--- config.mk ---
export PLATFORM = ihp-sg13g2
export DESIGN_NAME = prog_sequencer
export DESIGN_NICKNAME = d
export VERILOG_FILES = /design/src/rtl/prog_sequencer.sv
export SDC_FILE = /design/constraint.sdc
export NUM_CORES = 1
export LEC_CHECK = 0
export ABC_AREA = 1
export BUFFER_PORTS_ARGS = -buffer_cell sg13g2_buf_2
export CAP_MARGIN = 20
export CORE_MARGIN = 24
export CORE_UTILIZATION = 50
export DETAILED_ROUTE_END_ITERATION = 10
export PLACE_DENSITY = 0.83
export SLEW_MARGIN = 5
export SYNTH_ARGS = -nofsm -noshare
export SYNTH_HDL_FRONTEND = slang
export SYNTH_SLANG_ARGS = --single-unit
--- constraint.sdc ---
create_clock -name Clk -period 1.2 [get_ports Clk]
set_input_delay 0.18 -clock Clk [delete_from_list [all_inputs] [get_ports Clk]]
set_output_delay 0.18 -clock Clk [all_outputs]
set_load 0.1 [all_outputs]
--- src/rtl/prog_sequencer.sv ---
// Two-cycle fetch/execute sequencer for a 9-bit accumulator ISA (ALU ops into R0, flag branches, HALT).
// Optional feature macro: PARITY_BRANCH_EN enables BPAR (branch on latched parity); otherwise BPAR is a NOP.
module prog_sequencer (
  input  logic       Clk,
  input  logic       Reset,
  input  logic       start,
  input  logic [8:0] instr,
  input  logic       zero_flag,
  input  logic       parity_flag,
  input  logic       not_equal,
  output logic [7:0] prog_ctr,
  output logic [2:0] op_code,
  output logic [2:0] reg_sel,
  output logic       reg_wr_en,
  output logic       done
);

  typedef enum logic [1:0] {IDLE, FETCH, EXEC, HALT} state_t;

  state_t     state;
  logic [8:0] ir;
  logic       flag_z;
  logic       flag_p;
  logic       flag_ne;
  logic       branch_taken;
  logic [7:0] branch_target;
  logic       unused_bits;

  // Offset is a 6-bit two's-complement value; 8-bit wraparound gives modulo-256 targets.
  assign branch_target = prog_ctr + {{2{ir[5]}}, ir[5:0]};

  always_comb begin
    branch_taken = 1'b0;
    case (ir[7:6])
      2'b00: branch_taken = flag_z;
      2'b01: branch_taken = flag_ne;
`ifdef PARITY_BRANCH_EN
      2'b10: branch_taken = flag_p;
`else
      2'b10: branch_taken = 1'b0;
`endif
      default: branch_taken = 1'b0;
    endcase
  end

`ifdef PARITY_BRANCH_EN
  assign unused_bits = ^ir[1:0];
`else
  assign unused_bits = ^{ir[1:0], flag_p};
`endif

  // The EXEC-cycle outputs are loaded on the same edge that loads IR, from the same word,
  // so they are registered copies of IR fields and clear again when EXEC ends.
  always_ff @(posedge Clk or posedge Reset) begin
    if (Reset) begin
      state     <= IDLE;
      prog_ctr  <= 8'd0;
      ir        <= 9'd0;
      flag_z    <= 1'b0;
      flag_p    <= 1'b0;
      flag_ne   <= 1'b0;
      op_code   <= 3'd0;
      reg_sel   <= 3'd0;
      reg_wr_en <= 1'b0;
      done      <= 1'b0;
    end else begin
      case (state)
        IDLE: begin
          if (start) state <= FETCH;
        end
        FETCH: begin
          ir        <= instr;
          op_code   <= instr[7:5];
          reg_sel   <= instr[4:2];
          reg_wr_en <= ~instr[8];
          state     <= EXEC;
        end
        EXEC: begin
          op_code   <= 3'd0;
          reg_sel   <= 3'd0;
          reg_wr_en <= 1'b0;
          if (!ir[8]) begin
            flag_z   <= zero_flag;
            flag_p   <= parity_flag;
            flag_ne  <= not_equal;
            prog_ctr <= prog_ctr + 8'd1;
            state    <= FETCH;
          end else if (ir[7:6] == 2'b11) begin
            done  <= 1'b1;
            state <= HALT;
          end else begin
            prog_ctr <= branch_taken ? branch_target : prog_ctr + 8'd1;
            state    <= FETCH;
          end
        end
        HALT: begin
          if (start) begin
            prog_ctr <= 8'd0;
            done     <= 1'b0;
            state    <= FETCH;
          end
        end
        default: state <= IDLE;
      endcase
    end
  end

endmodule
## Word-level counts from Yosys, hierarchy flattened

Index checks and enable logic that the tools add are counted.

- Add/sub/neg operators: 2
- $mul: 0
- Div/mod/pow operators: 0
- Magnitude comparators: 0
- Eq/ne operators: 10
- Shift operators: 0
- Multiplexer cells: 17
- Bitwise gates (word level): 2
- Reductions and logical operators: 8

Operators by type and width:

| operator | number |
|---|---|
| 2-to-1 mux 8 bit | 4 |
| case mux 8 bit (2 select lines) | 1 |
| case mux 3 bit (2 select lines) | 2 |
| adder 8 x 1 -> 8 bit, second input constant | 1 |
| adder 8 bit | 1 |
| equality test 2 bit, second input constant | 3 |
| 2-to-1 mux 2 bit | 3 |
| inequality test 2 bit, second input constant | 3 |
| case mux 1 bit (2 select lines) | 3 |
| case mux 2 bit (3 select lines) | 1 |
| equality test 2 x 1 -> 1 bit, second input constant | 2 |
| logical NOT 2 bit | 2 |
| AND reduction 4 bit | 1 |
| nonzero test 2 bit | 2 |
| 2-to-1 mux 1 bit | 3 |
| inequality test 3 bit, second input constant | 1 |
| AND reduction 3 bit | 1 |
| inequality test 2 x 1 -> 1 bit, second input constant | 1 |
| NOT 1 bit | 2 |
| AND reduction 2 bit | 1 |
| OR reduction 2 bit | 1 |

- Register bits: 29
- Bits in latches: 0
- Bits in writable memories: 0
- ROM bits: 0
- Input port bits: 15
- Output and inout port bits: 16
- Word-level logic and storage cells: 48
- Memories: 0

## Depth between registers and ports, before layout

Gate-level depths: netlist of run 1.

- Depth after elaboration: 6
- Depth in mapped cells: 15
- Depth with buffers taken out: 15

## Worst setup path after synthesis of run 1

Ideal clock, no wire load.

- Path kind: register to register
- Start: register prog_ctr[1]
- End: register prog_ctr[7]
- Setup time: 0.121 ns
- Arrival time: 1.346 ns
- Data required time: 1.079 ns
- Setup slack: -0.267 ns
- Stages on the path, launching flop included: 14
- Buffers on the path: 0
- Clock period less this slack: 1.467 ns
- Cell sequence: dfrbpq_1 > nand2_1 > inv_1 > a21oi_2 > nand2_2 > nand3_1 > nand2_2 > nand2_2 > nand2_2 > nand3_1 > nand3_1 > nand3_1 > nand2_1 > nand2_1

- Word-level cells in the longest chain between the ends: 5
- Elaborated cells on any way between the ends: 6
- Those cells by class: 2 x add/sub; 4 x mux

RTL lines:

| what | RTL line | text |
|---|---|---|
| from (decl) | 11 | `output logic [7:0] prog_ctr,` |
| from (signal assigned) | 86 | `prog_ctr <= prog_ctr + 8'd1;` |
| from (signal assigned) | 92 | `prog_ctr <= branch_taken ? branch_target : prog_ctr + 8'd1;` |
| adder 8 x 1 -> 8 bit or adder 8 bit (tied branches) | 86, 92, 30 |  |
| 2-to-1 mux 8 bit | 92 |  |
| 2-to-1 mux 8 bit | 88 | `end else if (ir[7:6] == 2'b11) begin` |
| 2-to-1 mux 8 bit (*) | 82 | `if (!ir[8]) begin` |
| case mux 8 bit (2 select lines) (*) | 67 | `case (state)` |

Every way passes the cells marked *; elsewhere a longest branch is shown, timed or not. The select of a mux whose other input is x is not followed.
A chain may end at the register's enable or synchronous reset.

## Worst setup path in the final report of run 1

- Start: register prog_ctr[0]
- End: register prog_ctr[7]

The elaborated chain is that of the path after synthesis.

==> summary.md, run 1 <==
| Metric | Value |
|---|---|
| Slowest stage delay, CP | 0.21 ns |
| Overall routing resource usage | 4.85% |
| Cell Chain, Critical Path | nand2_2 -> inv_2 -> a21oi_2 -> nand2_2 -> nand3_1 -> nand2_2 -> nand2_2 -> nand2_2 -> nand3_1 -> nand2_1 -> nand2_1 -> nand3_1 -> nand2_1 -> nand2_1 |
| Area post-placement | 3220 µm² |
| Slew @ Worst Pin | 0.229 ns |
| CTS buffer count | 9 |
| List of most frequent post-synthesis cells | inv_1, nand2_1, dfrbpq_1, o21ai_1, nor2_1 |
| RSZ-0062 raised after global routing | yes |
| Relative slew slack | 90.9% |
| Fin area | 3460 µm² |
| Period utilisation layout | 98.6% |
| #FFs+latches synth | 29 |
| HPWL after DPL | 3930 µm |
| Post-synth top area share | 49.6% |
| CTS root buf | buf_4 |
| Metal2 Wirelength | 2640 µm |
| Crit Path Max Fanout | 4 |
| Die height | 124 µm |
| Leak pwr | 139 nW |
| Number of global-route vias before repair | 1394 |
| Post-synthesis simple-gate area fraction | 23.9% |
| Most common cell in the netlist | inv_1 |
| Max clock buf depth | 2 |
| Critical path required time | 1.30 ns |
| P per Cell Area | 1390 nW/µm² |
| CP Capture Type | flip-flop |
| Iter 0 DRT Violations | 72 |
| Antenna violations before repair | 0 |
| Sink Count | 29 |
| Critical Path Start Type | flip-flop |
| Final Core Density | 63.9% |
| Upper clock frequency limit | 845 MHz |
| Slowest CP cell | dfrbpq_2 |
| CP arrival | 1.28 ns |
| Via count | 1407 |
| Seq/Total Area, Yosys | 49.6% |
| Max-cap viol count | 0 |
| WL final | 5220 µm |
| Most numerous cell on the critical path | nand2_2 |
| Syn Nets | 214 |
| Compound-Gate Fraction of Synth Area | 11.7% |
| Post-synth cell types | 25 |
| CTS H-tree depth | 3 |
| Post-synthesis mux area share | 1.90% |
| CTS clk-pin slew, worst paths | 0.04 ns |
| I/O pin total | 31 |
| Ratio of cells with drive above 1 in the final layout | 26.2% |
| Fin Hold WS | 0.143 ns |
| Worst-Skew Late Latency | 0.22 ns |
| Syn Area/Cell | 14.4 µm² |
| N_taps | 0 |
| Area growth syn-to-layout | 20.6% |
| # nets final | 273 |
| Setup Skew | 0.00455 ns |
| Core ar. | 5410 µm² |
| Hold WC Path Type | in2reg |
| IO Port Bufs | 29 |
| Mapped Area | 2870 µm² |
| First-pass GRT wire length | 8340 µm |
| Area leader, netlist | dfrbpq_1 |
| Period minus WS final | 1.18 ns |
| Max-fanout violation count | 0 |
| Std cell rows | 19 |
| WL/cell | 19.8 µm |
| Final Hold Fails | 0 |
| DRC Markers | 0 |
| Vias per cell | 5.35 |
| Routed Metal3 length | 2470 µm |
| GR Overflow Total | 0 |
| Metal4 WL | 110 µm |
| Critical path class | reg2reg |
| Pre-antenna DRT Iters | 4 |
| Synthesis Warnings | 1 |
| Die area | 15300 µm² |
| Final setup viols | 0 |
| Synth area leaders | dfrbpq_1, o21ai_1, nand2_1 |
| Setup TNS | 0 ns |
| Status | finished, final reports clean |
| Slew Limit Fails | 0 |
| Die W | 124 µm |
| Final total power | 4.82 mW |
| Largest net degree at the start of global routing | 9 |
| Gpl congestion | 0.503 |
| Largest family of logic cells by synthesized area | simple AND/OR/NAND/NOR gates |
| Antenna Cells | 0 |
| Top FF cell, synth | dfrbpq_1 |
| Initial Util | 53.0% |
| Syn Inst Count | 199 |
| Xor/xnor share of the synthesized area | 4.05% |
| CTS tree | done |
| Worst vdd ir | 0.0180 V |
| Post-route ant nets | 0 |
[through the flow]
stage / instances / setup WS (ns)
6_report: 263 / 0.0170
5_1_grt: 263 / -0.103
4_1_cts: 255 / 0.00200
3_5_place_dp: 239 / 0.0357
3_3_place_gp: 239 / 0.0743
2_1_floorplan: 199 / -0.0582
[flip-flops by register name (all words and copies together) (netlist names)]
register   cells
reg_wr_en      1
flag_z         1
op_code        3
reg_sel        3
state          2
done           1
flag_ne        1
ir             9
prog_ctr       8
[kinds of logic (layout without fill, tap and decap cells)]
| logic type | after synthesis | after routing |
|---|---|---|
| AO/OA/AOI/OAI | 36 | 36 |
| XOR/XNOR | 8 | 8 |
| buffers and inverters | 42 | 106 |
| flip-flops | 29 | 29 |
| multiplexers | 3 | 3 |
| AND/OR/NAND/NOR | 81 | 81 |
[cell type report]
type                            count  area, µm²
Timing Repair Buffer               50        421
Clock inverter                      3       16.3
Sequential cell                    29       1430
Fill cell                         289       1950
Inverter                           40        232
Multi-Input combinational cell    128       1200
Clock buffer                       13        160
[power by group]
group	switching [mW]	total [mW]	internal, mW
Clock	0.240	0.559	0.318
Combinational	1.51	2.16	0.655
Sequential	0.212	2.10	1.89
[worst paths after layout]
path,slack [ns],start,to,cells after the start
max,0.02,prog_ctr[0],prog_ctr[7],14
min,0.14,instr[1],ir[1],3
max reg2reg,0.02,prog_ctr[0],prog_ctr[7],14
min reg2reg,0.30,done,done,2
max in group asynchronous,0.61,Reset,ir[4],3
min in group asynchronous,0.29,Reset,ir[7],2
[per-layer routing]
| layer | vias up | global-route usage, % | part of all wire [%] |
|---|---|---|---|
| Metal5 | - | 0 | 0 |
| Metal4 | 0 | 0 | 2.1 |
| Metal3 | 25 | 8.01 | 47 |
| Metal2 | 612 | 11.8 | 51 |
| Metal1 | 770 | - | - |
[placed cells by master, fill, tap and decap left out, types with 3 or more instances in the layout]
cell	instances
nor2_2	4
nand3_1	12
nor2_1	13
inv_1	37
xor2_1	4
inv_2	5
nand2b_1	3
nand2_2	9
buf_1	22
buf_2	32
dfrbpq_1	22
nor3_1	3
xnor2_1	4
a21oi_1	6
nand2_1	32
mux2_1	3
buf_4	9
dfrbpq_2	7
o21ai_1	28
[critical path, delay by kind of cell (launching register included)]
kind | cells | cell delay (ns)
compound gates | 1 | 0.08
buf+inv | 1 | 0.04
flops | 1 | 0.21
simple gates | 12 | 0.73
[what timing repair did]
action,CTS,global route
endpoints found under the setup margin,0,4
setup buffers,0,8
gates resized for setup,0,3
hold buffers,0,0
endpoints found under the hold margin,0,0
No activity file was read; power rests on OpenSTA's default activity.
==> inputs of run 2 (changes only) <==
- GPL_TIMING_DRIVEN: not set -> 0
==> run 2 against run 1 <==
  * The flow now finishes with violations (negative setup slack)
  * Combinational power rose by 5%
  * Die area unchanged
  * Worst setup slack got worse by 0.066 ns
  * Cell count is 0.76% higher
  * Count of clock-buffer cells in the layout did not move
  * Clock power hardly changed
==> summary.md, run 2 (same netlist as run 1, synthesis figures left out) <==
| Metric | Value |
|---|---|
| Worst path buffer plus inverter count | 4 |
| CP Capture Type | flip-flop |
| Cell Chain, Critical Path | buf_8 -> inv_4 -> nor3_2 -> nand2_2 -> nor2_2 -> inv_2 -> nor2_2 -> inv_2 -> nor2_2 -> o21ai_1 -> a21oi_1 -> nor2_1 -> nand2_1 -> nand2_1 |
| Final Hold Fails | 0 |
| Most frequent cells in the layout | inv_1, nand2_1, buf_2 |
| Max clock buf depth | 2 |
| Metal2 GRT Util | 12.2% |
| Post-route ant nets | 0 |
| Upper clock frequency limit | 801 MHz |
| Max-cap viol count | 0 |
| Final setup viols | 2 |
| Crit Path Max Fanout | 5 |
| WL/cell | 21.8 µm |
| CTS tree | done |
| Std cell rows | 19 |
| Post-route worst setup slack | -0.0486 ns |
| Hold WC Path Type | in2reg |
| Post-place setup slack | -0.0258 ns |
| Commonest non-fill, non-tap cell in the layout | inv_1 |
| CTS H-tree depth | 3 |
| Setup Skew | 0.00707 ns |
| IO Port Bufs | 29 |
| Status | finished with violations |
| Antenna violations before repair | 0 |
| RSZ-0062 raised after global routing | yes |
| DRC Markers | 0 |
| HPWL after DPL | 4170 µm |
| GR Util Metal4 | 0.0599% |
| Relative slew slack | 91.1% |
| Die W | 124 µm |
| Final Core Density | 65.1% |
| Number of global-route vias before repair | 1382 |
| Worst vdd ir | 0.0133 V |
| Pre-antenna DRT Iters | 4 |
| Period utilisation layout | 104% |
| Critical path required time | 1.31 ns |
| Gpl congestion | 0.502 |
| # nets final | 275 |
| N_taps | 0 |
| Final total power | 4.92 mW |
| Largest net degree at the start of global routing | 9 |
| Critical path class | reg2reg |
| GR Overflow Total | 0 |
| CTS clk-pin slew, worst paths | 0.04 ns |
| Critical path's top delay family | simple AND/OR/NAND/NOR gates |
| Core ar. | 5410 µm² |
| Leak pwr | 141 nW |
| CP arrival | 1.36 ns |
| Post-CTS Hold Buffers | 0 |
| Setup TNS | -0.0606 ns |
| Biggest regs | ir x9, prog_ctr x8 |
| Antenna Cells | 0 |
| Slew Limit Fails | 0 |
| First-pass GRT wire length | 8400 µm |
| Violated checks | negative setup slack |
| CTS root buf | buf_4 |
| Fin Hold WS | 0.135 ns |
| Largest register FFs | 9 |
| CTS buffer count | 9 |
| Worst-Skew Late Latency | 0.22 ns |
| P per Cell Area | 1400 nW/µm² |
| Period minus WS final | 1.25 ns |
| Metal3 Track Usage GR | 7.96% |
| I/O pin total | 31 |
| Largest register by flop count | ir |
| Sink Count | 29 |
| Die area | 15300 µm² |
| Most numerous cell on the critical path | nor2_2 |
| Slowest stage delay, CP | 0.20 ns |
| Slew @ Worst Pin | 0.224 ns |
| WL final | 5770 µm |
| Vias per cell | 5.49 |
| Die height | 124 µm |
| Area growth syn-to-layout | 22.8% |
| Busiest grt layer | Metal2 |
| Ratio of cells with drive above 1 in the final layout | 27.5% |
| Max-fanout violation count | 0 |
| Critical Path Start Type | flip-flop |
| Slowest CP cell | dfrbpq_2 |
| Initial Util | 53.0% |
| Overall routing resource usage | 4.93% |
| Via count | 1454 |
| Iter 0 DRT Violations | 94 |
## run 2: changes by cell type in the layout (fill, tap and decap cells not counted), sizes merged
cell / before / now
buf: 63 / 65
## run 2: routing by layer
layer / share of wire [%] / wire (µm) / vias up
Metal5: 0 / 0 / -
Metal4: 4.4 / 254 / 0
Metal3: 43 / 2500 / 45
Metal2: 52 / 3020 / 639
Metal1: - / - / 770
## run 2: power by group
| part | switching [mW] | internal, mW | total [mW] |
|---|---|---|---|
| clock network | 0.244 | 0.318 | 0.562 |
| logic | 1.56 | 0.701 | 2.26 |
| registers | 0.220 | 1.88 | 2.10 |
| total | 2.02 | 2.90 | 4.92 |
## run 2: final cells by class
type                       instances  area (µm²)
fill                             274        1890
sequential                        29        1430
multi-input combinational        128        1210
timing repair buffer              50         439
inverter                          40         240
clock buffer                      13         160
buffer                             2        21.8
clock inverter                     3        16.3
## run 2: final timing paths
kind                             startpoint           to  slack (ns)  depth (start not counted)
max in group asynchronous             Reset  prog_ctr[2]        0.49                          4
worst max-delay path            prog_ctr[0]  prog_ctr[7]       -0.05                         14
worst min register to register         done         done        0.30                          2
worst min-delay path               instr[1]        ir[1]        0.14                          3
min in group asynchronous             Reset  prog_ctr[7]        0.40                          3
worst max register to register  prog_ctr[0]  prog_ctr[7]       -0.05                         14
## run 2: through the flow
stage	std cells	cell area, µm²
2_1_floorplan	199	2880
4_1_cts	250	3370
3_3_place_gp	228	3140
3_5_place_dp	234	3180
6_report	265	3520
5_1_grt	265	3520
## run 2: repair_timing
action                     4_1_cts  5_1_grt
setup endpoints to repair        1       10
gates resized for setup          3        7
setup buffers                    0       15
pin swaps                        0        5
## run 2: worst reg2reg max path, stage delays in order (launching register included)
cell and delay [ns]:
dfrbpq_2 0.20, buf_8 0.08, inv_4 0.02, nor3_2 0.13, nand2_2 0.09, nor2_2 0.10
inv_2 0.05, nor2_2 0.08, inv_2 0.05, nor2_2 0.07, o21ai_1 0.07, a21oi_1 0.07
nor2_1 0.04, nand2_1 0.04, nand2_1 0.04
==> inputs of run 3 (changes only) <==
- REMOVE_ABC_BUFFERS: not set -> 1
==> run 3 against run 2 <==
  * The flow still finishes with violations (negative setup slack)
  * Design area is 2.3% lower
  * Global-route usage is 0.27 points lower
  * First-iteration DRC count is 33% lower
  * Total power is 2.6% lower
  * Register-to-register slack better by 0.03 ns
  * Cell count is 2.6% lower
  * Largest cell class unchanged
==> summary.md, run 3 (same netlist as run 1, synthesis figures left out) <==
| Metric | Value |
|---|---|
| DRC Markers | 0 |
| Sink Count | 29 |
| CP Capture Type | flip-flop |
| Largest register FFs | 9 |
| Reg2reg end | prog_ctr[7] |
| CP arrival | 1.31 ns |
| Most frequent cells in the layout | inv_1, nand2_1, buf_2 |
| Worst-Skew Late Latency | 0.21 ns |
| N_taps | 0 |
| CTS tree | done |
| Largest net degree at the start of global routing | 9 |
| Antenna Cells | 0 |
| Critical Path Start Type | flip-flop |
| CTS root buf | buf_4 |
| I/O pin total | 31 |
| Hold depth | 3 |
| Die height | 124 µm |
| Post-CTS Hold Buffers | 0 |
| Biggest regs | ir x9, prog_ctr x8 |
| Fillers | 286 |
| Upper clock frequency limit | 823 MHz |
| Overall routing resource usage | 4.65% |
| Worst setup path start | prog_ctr[1] |
| Std cell rows | 19 |
| Area occupied by multi-input gates | 1220 µm² |
| Iter 0 DRT Violations | 63 |
| Commonest non-fill, non-tap cell in the layout | inv_1 |
| Cell Count, Final, Fillers Out | 258 |
| Max-cap viol count | 0 |
| Register area | 1430 µm² |
| Critical path class | reg2reg |
| Worst r2r src | prog_ctr[1] |
| Metal4 WL | 130 µm |
| Max-fanout violation count | 0 |
| Pre-antenna DRT Iters | 4 |
| Setup TNS | -0.0153 ns |
| Gpl congestion | 0.490 |
| Final total power | 4.79 mW |
| Status | finished with violations |
| CTS H-tree depth | 3 |
| Final Hold Fails | 0 |
| Die area | 15300 µm² |
| Area growth syn-to-layout | 20.1% |
| Relative slew slack | 91.0% |
| WL final | 5390 µm |
| CTS buffer count | 9 |
| Final setup viols | 1 |
| Critical path required time | 1.29 ns |
| Initial Util | 53.0% |
| Min-Delay Startpoint | instr[1] |
| First-pass GRT wire length | 8030 µm |
| Metal2 Wirelength | 2850 µm |
| Worst vdd ir | 0.0136 V |
| Vias per cell | 5.40 |
| Core ar. | 5410 µm² |
| Post-route worst setup slack | -0.0153 ns |
| IO Port Bufs | 29 |
| Slew @ Worst Pin | 0.226 ns |
| CTS clk-pin slew, worst paths | 0.04 ns |
| Ratio of cells with drive above 1 in the final layout | 27.9% |
| Worst hold endpoint | ir[1] |
| Hold WC Path Type | in2reg |
| Post-route ant nets | 0 |
| Period utilisation layout | 101% |
| Uppermost layer routed | Metal4 |
| Slew Limit Fails | 0 |
| R2r setup slk | -0.02 ns |
| Routed Metal3 length | 2410 µm |
| # nets final | 272 |
| Period minus WS final | 1.22 ns |
| Violated checks | negative setup slack |
| Largest register by flop count | ir |
| R2R cell count | 13 |
| Placed cells | 233 |
| HPWL after DPL | 4050 µm |
| WL/cell | 20.9 µm |
| Die W | 124 µm |
| Setup Skew | 0.00386 ns |
| P per Cell Area | 1390 nW/µm² |
| Antenna violations before repair | 0 |
| Via count | 1394 |
| Max clock buf depth | 2 |
| Number of global-route vias before repair | 1338 |
| RSZ-0062 raised after global routing | yes |
| GR Overflow Total | 0 |
| Leak pwr | 142 nW |
| Crit Path Max Fanout | 5 |
run 3: cell types whose count changed in the layout (fill, tap and decap cells not counted), sizes merged:
cell	previous run	this run
buf	65	58
run 3: repair_timing:
action / 4_1_cts / 5_1_grt
pin swaps: 2 / 6
gates resized for setup: 6 / 8
setup buffers: 1 / 12
setup endpoints to repair: 7 / 7
run 3: report_power, final:
part | internal [mW] | switching [mW]
sequential | 1.89 | 0.227
combinational | 0.653 | 1.52
clock | 0.281 | 0.224
run 3: layout make-up:
cell class	count	share of cell area [%]
clock buffers	9	3.80
inverters	40	6.85
clock inverters	3	0.474
multi-input cells	128	35.4
repair buffers	49	11.9
flip-flops and latches	29	41.6
run 3: worst max path at each step:
stage	depth (start not counted)	endpoint
2_1_floorplan	13	prog_ctr[7]
3_3_place_gp	8	prog_ctr[7]
3_5_place_dp	9	prog_ctr[7]
4_1_cts	13	prog_ctr[7]
6_report	13	prog_ctr[7]
5_1_grt	14	prog_ctr[7]
run 3: per-layer routing:
metal / GRT usage [%] / vias up
Metal5: 0 / -
Metal3: 7.73 / 29
Metal2: 11.3 / 604
Metal1: - / 761
Metal4: 0 / 0
run 3: critical path, stage by stage (launching register included):
cell	delay, ns
dfrbpq_2	0.23
inv_4	0.04
nor3_2	0.15
nand2_2	0.09
nor2_2	0.09
inv_2	0.04
nor2_2	0.06
inv_2	0.04
nor2_2	0.07
o21ai_1	0.07
a21oi_1	0.07
nor2_1	0.04
nand2_1	0.04
nand2_1	0.04
run 3: metrics by stage:
| stage | cell area [µm²] | utilization (%) | hold WS [ns] | setup slack, ns |
|---|---|---|---|---|
| floorplan | 2840 | - | 0.279 | -0.284 |
| global placement | 3110 | 57.4 | 0.286 | -0.502 |
| detailed placement | 3160 | 58.4 | 0.292 | -0.200 |
| CTS | 3330 | 61.6 | 0.127 | 0.000659 |
| global route | 3440 | 63.6 | 0.123 | -0.0889 |
| finish | 3440 | 63.6 | 0.135 | -0.0153 |
